`src/rtl/stopwatch_ctrl_if.sv`:
```
// Stopwatch control/display bundle: pulse requests in, displayed digits and status out.
interface stopwatch_ctrl_if #(
  parameter int MIN_RADIX = 60
);
  localparam int MW = $clog2(MIN_RADIX);

  logic          start_stop;
  logic          lap_clear;
  logic [6:0]    centi;
  logic [5:0]    sec;
  logic [MW-1:0] min;
  logic          running;
  logic          lap_active;
  logic          overflow;

  modport master (
    output start_stop, lap_clear,
    input  centi, sec, min, running, lap_active, overflow
  );

  modport slave (
    input  start_stop, lap_clear,
    output centi, sec, min, running, lap_active, overflow
  );
endinterface

```
`src/rtl/stopwatch_ctrl.sv`:
```
// Stopwatch: prescaled 1/100 s tick driving a centi/sec/min cascade with run/pause/clear control.
// Define STOPWATCH_LAP_HOLD_EN to add the LAP state that freezes the display on a snapshot.
module stopwatch_ctrl #(
  parameter int TICK_DIV  = 1000000,
  parameter int MIN_RADIX = 60
) (
  input logic        clock,
  input logic        reset,
  stopwatch_ctrl_if.slave sw
);
  localparam int PW = $clog2(TICK_DIV);
  localparam int MW = $clog2(MIN_RADIX);
  localparam logic [PW-1:0] PRESC_MAX = PW'(TICK_DIV - 1);
  localparam logic [MW-1:0] MIN_MAX   = MW'(MIN_RADIX - 1);

  typedef enum logic [1:0] {
    S_IDLE,
    S_RUN,
    S_PAUSE
`ifdef STOPWATCH_LAP_HOLD_EN
    , S_LAP
`endif
  } state_t;

  state_t        state_q, state_d;
  logic [PW-1:0] presc_q, presc_d;
  logic [6:0]    centi_q, centi_d;
  logic [5:0]    sec_q, sec_d;
  logic [MW-1:0] min_q, min_d;
  logic          ovf_q, ovf_d;
  logic          counting, tick, clear;
  logic          centi_carry, sec_carry, min_carry;

  // start_stop is tested first in every state so it wins over a coincident lap_clear
  always_comb begin
    state_d = state_q;
    clear   = 1'b0;
    case (state_q)
      S_IDLE:  if (sw.start_stop) state_d = S_RUN;
      S_RUN: begin
        if (sw.start_stop) state_d = S_PAUSE;
`ifdef STOPWATCH_LAP_HOLD_EN
        else if (sw.lap_clear) state_d = S_LAP;
`endif
      end
      S_PAUSE: begin
        if (sw.start_stop) state_d = S_RUN;
        else if (sw.lap_clear) begin
          state_d = S_IDLE;
          clear   = 1'b1;
        end
      end
`ifdef STOPWATCH_LAP_HOLD_EN
      S_LAP: begin
        if (sw.start_stop) state_d = S_PAUSE;
        else if (sw.lap_clear) state_d = S_RUN;
      end
`endif
      default: state_d = S_IDLE;
    endcase
  end

`ifdef STOPWATCH_LAP_HOLD_EN
  assign counting = (state_q == S_RUN) || (state_q == S_LAP);
`else
  assign counting = (state_q == S_RUN);
`endif
  assign tick        = counting && (presc_q == PRESC_MAX);
  assign centi_carry = tick && (centi_q == 7'd99);
  assign sec_carry   = centi_carry && (sec_q == 6'd59);
  assign min_carry   = sec_carry && (min_q == MIN_MAX);

  always_comb begin
    presc_d = presc_q;
    centi_d = centi_q;
    sec_d   = sec_q;
    min_d   = min_q;
    ovf_d   = ovf_q;
    if (counting) presc_d = (presc_q == PRESC_MAX) ? '0 : presc_q + 1'b1;
    if (tick) centi_d = centi_carry ? '0 : centi_q + 7'd1;
    if (centi_carry) sec_d = sec_carry ? '0 : sec_q + 6'd1;
    if (sec_carry) min_d = min_carry ? '0 : min_q + 1'b1;
    if (min_carry) ovf_d = 1'b1;
    if (clear) begin
      presc_d = '0;
      centi_d = '0;
      sec_d   = '0;
      min_d   = '0;
      ovf_d   = 1'b0;
    end
  end

  always_ff @(posedge clock) begin
    if (reset) begin
      state_q <= S_IDLE;
      presc_q <= '0;
      centi_q <= '0;
      sec_q   <= '0;
      min_q   <= '0;
      ovf_q   <= 1'b0;
    end else begin
      state_q <= state_d;
      presc_q <= presc_d;
      centi_q <= centi_d;
      sec_q   <= sec_d;
      min_q   <= min_d;
      ovf_q   <= ovf_d;
    end
  end

`ifdef STOPWATCH_LAP_HOLD_EN
  logic [6:0]    snap_centi_q, snap_centi_d;
  logic [5:0]    snap_sec_q, snap_sec_d;
  logic [MW-1:0] snap_min_q, snap_min_d;
  logic          in_lap;

  // Snapshot takes the pre-tick digits of the cycle that requests LAP
  always_comb begin
    snap_centi_d = snap_centi_q;
    snap_sec_d   = snap_sec_q;
    snap_min_d   = snap_min_q;
    if ((state_q == S_RUN) && (state_d == S_LAP)) begin
      snap_centi_d = centi_q;
      snap_sec_d   = sec_q;
      snap_min_d   = min_q;
    end
  end

  always_ff @(posedge clock) begin
    if (reset) begin
      snap_centi_q <= '0;
      snap_sec_q   <= '0;
      snap_min_q   <= '0;
    end else begin
      snap_centi_q <= snap_centi_d;
      snap_sec_q   <= snap_sec_d;
      snap_min_q   <= snap_min_d;
    end
  end

  assign in_lap        = (state_q == S_LAP);
  assign sw.centi      = in_lap ? snap_centi_q : centi_q;
  assign sw.sec        = in_lap ? snap_sec_q   : sec_q;
  assign sw.min        = in_lap ? snap_min_q   : min_q;
  assign sw.lap_active = in_lap;
`else
  assign sw.centi      = centi_q;
  assign sw.sec        = sec_q;
  assign sw.min        = min_q;
  assign sw.lap_active = 1'b0;
`endif

  assign sw.running  = counting;
  assign sw.overflow = ovf_q;
endmodule

```
`src/flat_wrapper.sv`:
```
// flat-port wrapper written by rule: the top's interface ports become plain ports
module stopwatch_ctrl_flat 
#(
  parameter int TICK_DIV  = 1000000,
  parameter int MIN_RADIX = 60
)
  (clock, reset, sw_start_stop, sw_lap_clear, sw_centi, sw_sec, sw_min, sw_running, sw_lap_active, sw_overflow);
  stopwatch_ctrl_if #(.MIN_RADIX(MIN_RADIX)) sw_i ();
  input logic clock;
  input logic reset;
  input wire logic [$bits(sw_i.start_stop)-1:0] sw_start_stop;
  input wire logic [$bits(sw_i.lap_clear)-1:0] sw_lap_clear;
  output wire logic [$bits(sw_i.centi)-1:0] sw_centi;
  output wire logic [$bits(sw_i.sec)-1:0] sw_sec;
  output wire logic [$bits(sw_i.min)-1:0] sw_min;
  output wire logic [$bits(sw_i.running)-1:0] sw_running;
  output wire logic [$bits(sw_i.lap_active)-1:0] sw_lap_active;
  output wire logic [$bits(sw_i.overflow)-1:0] sw_overflow;
  assign sw_i.start_stop = sw_start_stop;
  assign sw_i.lap_clear = sw_lap_clear;
  assign sw_centi = sw_i.centi;
  assign sw_sec = sw_i.sec;
  assign sw_min = sw_i.min;
  assign sw_running = sw_i.running;
  assign sw_lap_active = sw_i.lap_active;
  assign sw_overflow = sw_i.overflow;
  stopwatch_ctrl #(.TICK_DIV(TICK_DIV), .MIN_RADIX(MIN_RADIX)) u_core (.clock(clock), .reset(reset), .sw(sw_i));
endmodule
```
`config.mk`:
```
export PLATFORM = ihp-sg13g2
export DESIGN_NAME = stopwatch_ctrl_flat
export DESIGN_NICKNAME = d
export VERILOG_FILES = /design/src/rtl/stopwatch_ctrl_if.sv /design/src/rtl/stopwatch_ctrl.sv /design/src/flat_wrapper.sv
export SDC_FILE = /design/constraint.sdc
export NUM_CORES = 1
export LEC_CHECK = 0
export BUFFER_PORTS_ARGS = -buffer_cell sg13g2_buf_4
export CORE_MARGIN = 24
export CORE_UTILIZATION = 40
export CTS_CLUSTER_DIAMETER = 30
export CTS_CLUSTER_SIZE = 6
export DETAILED_ROUTE_END_ITERATION = 16
export GPL_TIMING_DRIVEN = 0
export HOLD_SLACK_MARGIN = 0.03
export PLACE_DENSITY = 0.64
export SYNTH_ARGS = -nofsm -noshare
export SYNTH_HDL_FRONTEND = slang
export SYNTH_SLANG_ARGS = --single-unit
```
`constraint.sdc`:
```
create_clock -name clock -period 1.3 [get_ports clock]
set_input_delay 0.13 -clock clock [delete_from_list [all_inputs] [get_ports clock]]
set_output_delay 0.13 -clock clock [all_outputs]
set_load 0.02 [all_outputs]
```
# Word-level counts from Yosys, hierarchy flattened
# Cells that the tools add are included.
[word_totals]
word_cells = 38
out_inout_bits = 22
register_bits = 42
[op_classes]
addsub = 4
reduce_logical = 7
muxes = 12
n_eq_ne = 9
[ops]
columns = ["op", "count"]
rows = [
  ["adder 20 x 1 -> 20 bit, second input constant", 1],
  ["equality test 20 bit, second input constant", 1],
  ["two-way mux 20 bit", 1],
  ["adder 6 x 1 -> 6 bit, second input constant", 2],
  ["equality test 6 bit, second input constant", 2],
  ["two-way mux 6 bit", 2],
  ["two-way mux 2 bit", 4],
  ["adder 7 x 1 -> 7 bit, second input constant", 1],
  ["equality test 7 bit, second input constant", 1],
  ["two-way mux 7 bit", 1],
  ["one-hot mux 2 bit (3 select lines)", 1],
  ["logical AND 1 bit", 4],
  ["!= test 2 bit, second input constant", 2],
  ["two-way mux 1 bit", 3],
  ["!= test 3 bit, second input constant", 1],
  ["AND reduction 3 bit", 1],
  ["equality test 2 x 1 -> 1 bit, second input constant", 1],
  ["equality test 2 bit, second input constant", 1],
  ["zero test 2 bit", 1],
  ["OR reduction 2 bit", 1],
]

# Longest topological paths before layout
[depth]
ltp_word = 6
depth_mapped = 7
depth_no_buf = 5

# Least setup slack after synthesis
# OpenSTA, ideal clock, no wires.
[synth_timing]
path_type = "reg2reg"
start = "reg u_core.centi_q[5] (netlist: u_core.sw.centi[5])"
end = "reg u_core.min_q[4] (netlist: u_core.sw.min[4])"
stages_incl_launch_ff = 7
setup_ns = 0.128
t_arrival_ns = 1.044
path_slack_ns = 0.128
path_cell_list = "dfrbpq_1 -> nand2_1 -> nor4_2 -> buf_1 -> nand4_1 -> o21ai_1 -> a21oi_1"
[synth_between]
elab_chain_cells = 5
[synth_rtl]
columns = ["element", "line_no", "rtl"]
rows = [
  ["from (decl)", "stopwatch_ctrl.sv:27", "logic [6:0] centi_q, centi_d;"],
  ["from (signal assigned)", "stopwatch_ctrl.sv:104", "centi_q <= centi_d;"],
  ["equality test 7 bit *", "stopwatch_ctrl.sv:69", "assign centi_carry = tick && (centi_q == 7'd99);"],
  ["logical AND 1 bit *", "stopwatch_ctrl.sv:69", ""],
  ["logical AND 1 bit *", "stopwatch_ctrl.sv:70", "assign sec_carry = centi_carry && (sec_q == 6'd59);"],
  ["logical AND 1 bit", "stopwatch_ctrl.sv:71", "assign min_carry = sec_carry && (min_q == MIN_MAX);"],
  ["two-way mux 6 bit", "stopwatch_ctrl.sv:82", "if (sec_carry) min_d = min_carry ? '0 : min_q + 1'b1;"],
  ["to (signal assigned)", "stopwatch_ctrl.sv:106", "min_q <= min_d;"],
  ["to (decl)", "stopwatch_ctrl.sv:29", "logic [MW-1:0] min_q, min_d;"],
]
# Mark *: on every way between the ends. The rest lies on a longest branch, timed or not.
# A chain may end at the register's enable or synchronous reset.

# Final worst setup path
[layout_timing]
start = "reg u_core.presc_q[15]"
end = "reg u_core.min_q[5] (netlist: u_core.sw.min[5])"
[layout_between]
elab_chain_cells = 6
[layout_rtl]
columns = ["element", "line_no", "rtl"]
rows = [
  ["from (decl)", "stopwatch_ctrl.sv:26", "logic [PW-1:0] presc_q, presc_d;"],
  ["from (signal assigned)", "stopwatch_ctrl.sv:103", "presc_q <= presc_d;"],
  ["equality test 20 bit *", "stopwatch_ctrl.sv:68", "assign tick = counting && (presc_q == PRESC_MAX);"],
  ["logical AND 1 bit *", "stopwatch_ctrl.sv:68", ""],
  ["logical AND 1 bit *", "stopwatch_ctrl.sv:69", ""],
  ["logical AND 1 bit *", "stopwatch_ctrl.sv:70", ""],
  ["logical AND 1 bit", "stopwatch_ctrl.sv:71", ""],
  ["two-way mux 6 bit", "stopwatch_ctrl.sv:82", ""],
]
# Marks and branches as above.

==> impl_results.rst <==
.. list-table::
   :header-rows: 1

   * - Metric
     - Value
   * - Status
     - finished clean
   * - Tap cell instance count
     - 0
   * - Pwr Total
     - 2.40 mW
   * - Maximum vdd drop
     - 3.56 mV
   * - Final period demand of the worst path
     - 1.27 ns
   * - Final-report hold violation count
     - 0
   * - Average size of a mapped cell
     - 16.0 um2
   * - Worst setup slack after layout
     - 0.0337 ns
   * - Max-fanout violation count
     - 0
   * - Highest achievable clock rate
     - 0.790 GHz
   * - Critical Path End Type
     - flop
   * - Die outline width
     - 151 um
   * - Cts bufs inserted
     - 9
   * - Area leader, netlist
     - dfrbpq_1
   * - Post-synth design cell area
     - 0.00425 mm2
   * - Startpoint Class
     - flop
   * - Actual transition at the worst max-transition pin
     - 0.190 ns
   * - Critical setup path kind
     - reg2reg
   * - Post-detailed-route wirelength per cell
     - 21.2 um
   * - Yosys warning count
     - 1
   * - Worst hold path class
     - in2reg
   * - Flip-flop and latch count after synthesis
     - 42
   * - Required time worst endpoint
     - 1.41 ns
   * - Die footprint
     - 0.0228 mm2
   * - Synth top area share
     - 48.4%
   * - Effective utilization at floorplan
     - 42.1%
   * - Antenna diode count
     - 0
   * - Final slew viol count
     - 0
   * - Max-cap violation count
     - 0
   * - Antenna-violating nets left
     - 0
   * - Final clock skew
     - 0.00586 ns
   * - I/O Buffers
     - 24
   * - Standby leakage power
     - 306 nW
   * - Sequential cell area fraction in the yosys report
     - 48.4%
   * - CTS tree
     - built
   * - Areal power density over the cells
     - 433 mW/mm2
   * - Post-placement setup slack
     - -0.182 ns
   * - Detailed placer's ending HPWL
     - 5.89 mm
   * - Maximum fanout count along the critical path
     - 5
   * - DRC violation count after routing
     - 0
   * - Final Core Density
     - 55.0%
   * - Core area
     - 0.0101 mm2
   * - Layout overhead on the synthesized area
     - 30.5%
   * - Final std cell area, no fill
     - 0.00555 mm2
   * - Slew Limit Headroom
     - 92.4%
   * - Cell area reported after detailed placement
     - 0.00495 mm2
   * - Number of distinct library cells after synthesis
     - 31
   * - Largest net degree at the start of global routing
     - 9
   * - Portion of the clock cycle consumed by the worst path in the final layout
     - 97.4%
   * - Bufs on Longest Clock Path
     - 2
   * - Drt first pass iters
     - 4
   * - Share of layout cells above drive strength 1
     - 20.3%
   * - Clock root buffer
     - buf_4
   * - Drt total wl
     - 8.07 mm
   * - CTS sink count
     - 42
   * - Number of setup violations in the final report
     - 0
   * - Number of core rows
     - 26
   * - Via count of the first global-routing pass
     - 2103
   * - Number of nets in the final layout
     - 380
   * - Number of primary I/O pins
     - 26
   * - Total congestion overflow
     - 0
   * - Clock latency reported for the late side of the worst-skew pair
     - 0.23 ns
   * - Setup repair after global routing missed its margin
     - true
   * - Number of H-tree branching levels
     - 3
   * - Aggregate global-route resource usage
     - 5.02%
   * - Number of DRC markers in iteration 0
     - 129
   * - Post-synthesis instance total
     - 266
   * - Worst-path clk slew
     - 0.05 ns
   * - Die Height
     - 151 um
   * - Wire length of the first global-routing pass
     - 12.9 mm
   * - Routability congestion estimate from global placement
     - 0.477
   * - Total vias in the final route
     - 2107
   * - Vias per Instance
     - 5.54
   * - Ranking of synthesized cells by area
     - dfrbpq_1, nand4_1, nor2_1
   * - Final hold slack
     - 0.118 ns
   * - Number of antenna violations at the first check in global routing
     - 0
   * - Endpoint arrival time on the critical path
     - 1.37 ns
==> kinds of logic (layout without fill, tap and decap cells) <==
kind of cell	after synthesis	count (layout)	share of synthesized area, %
other cells	2	43	0.341
xor+xnor	21	21	7.17
compound gates	37	37	8.02
buf+inv	29	102	4.31
flops	42	42	48.4
simple gates	133	133	30.9
mux	2	2	0.853
==> critical path, cell delays in order (launching register included) <==
cell and delay [ns]:
dfrbpq_2 0.20, nand2b_1 0.11, nor4_2 0.20, nand4_1 0.16, buf_2 0.13, buf_4 0.09
or4_1 0.19, a21oi_2 0.07
==> final timing paths <==
check | startpoint | slack [ns] | endpoint | cells after the start
max | u_core.presc_q[15] | 0.03 | u_core.sw.min[5] | 7
min | sw_start_stop | 0.12 | u_core.state_q[1] | 3
max reg2reg | u_core.presc_q[15] | 0.03 | u_core.sw.min[5] | 7
min reg2reg | u_core.sw.overflow | 0.30 | u_core.sw.overflow | 2
==> layout make-up <==
class / instances / area (um2)
buffer: 11 / 116
fill: 595 / 4540
tie: 43 / 312
inverter: 18 / 98.0
clock buffer: 9 / 131
clock inverter: 6 / 32.7
timing repair buffer: 58 / 749
sequential: 42 / 2070
multi-input combinational: 193 / 2040
==> stage by stage <==
stage               TNS (ns)  instances
finish                     0        380
detailed placement     -2.05        338
global placement      -0.109        331
global route          -0.158        380
floorplan                  0        307
CTS                        0        367
==> layout by cell type (no fill, tap or decap), types with 15 or more instances in the layout <==
cell type,instances
a21oi_1,15
nand4_1,20
buf_1,25
buf_4,36
nor2_1,30
dfrbpq_1,34
inv_1,24
tiehi,42
nand2_1,18
o21ai_1,18
==> metal layers <==
layer | track usage, % | vias to the layer above | routed length [um]
Metal1 | - | 1143 | -
Metal2 | 12.4 | 913 | 4210
Metal3 | 8.14 | 51 | 3590
Metal4 | 0 | 0 | 266
Metal5 | 0 | - | 0
==> Yosys cell counts <==
library cell  count
nand2b_2          1
nand2_1          19
nand3_1          13
nor2b_1           1
and2_1            7
nor2_1           30
or3_1             3
o21ai_1          18
nand3b_1          4
a21oi_1          17
or4_1             3
buf_1             8
inv_1            18
nand4_1          20
a22oi_1           1
nor2_2            3
tiehi             1
nor4_2            5
a21o_1            1
dfrbpq_1         42
and3_1            5
and4_1            4
nor3_1            6
nor4_1            3
nand2b_1          4
tielo             1
xor2_1           14
or2_1             2
buf_2             3
xnor2_1           7
mux2_1            2
==> sequential cells by signal, summed over array words and instances (netlist names) <==
name                flops
u_core.presc_q         20
u_core.state_q          2
u_core.sw.centi         7
u_core.sw.min           6
u_core.sw.overflow      1
u_core.sw.sec           6
==> where the power goes <==
group          internal [mW]  total [mW]  switching [mW]
combinational         0.0256      0.0723          0.0467
sequential              1.76        1.76         0.00612
clock                  0.268       0.571           0.303
total                   2.05        2.40           0.355
==> timing repair <==
action / 4_1_cts / 5_1_grt
hold buffers: 0 / 1
hold endpoints to repair: 0 / 2
pin swaps: 10 / 22
gates resized for setup: 13 / 24
endpoints found under the setup margin: 24 / 36
setup buffers: 14 / 12
Power figures use the tool's default switching activity.
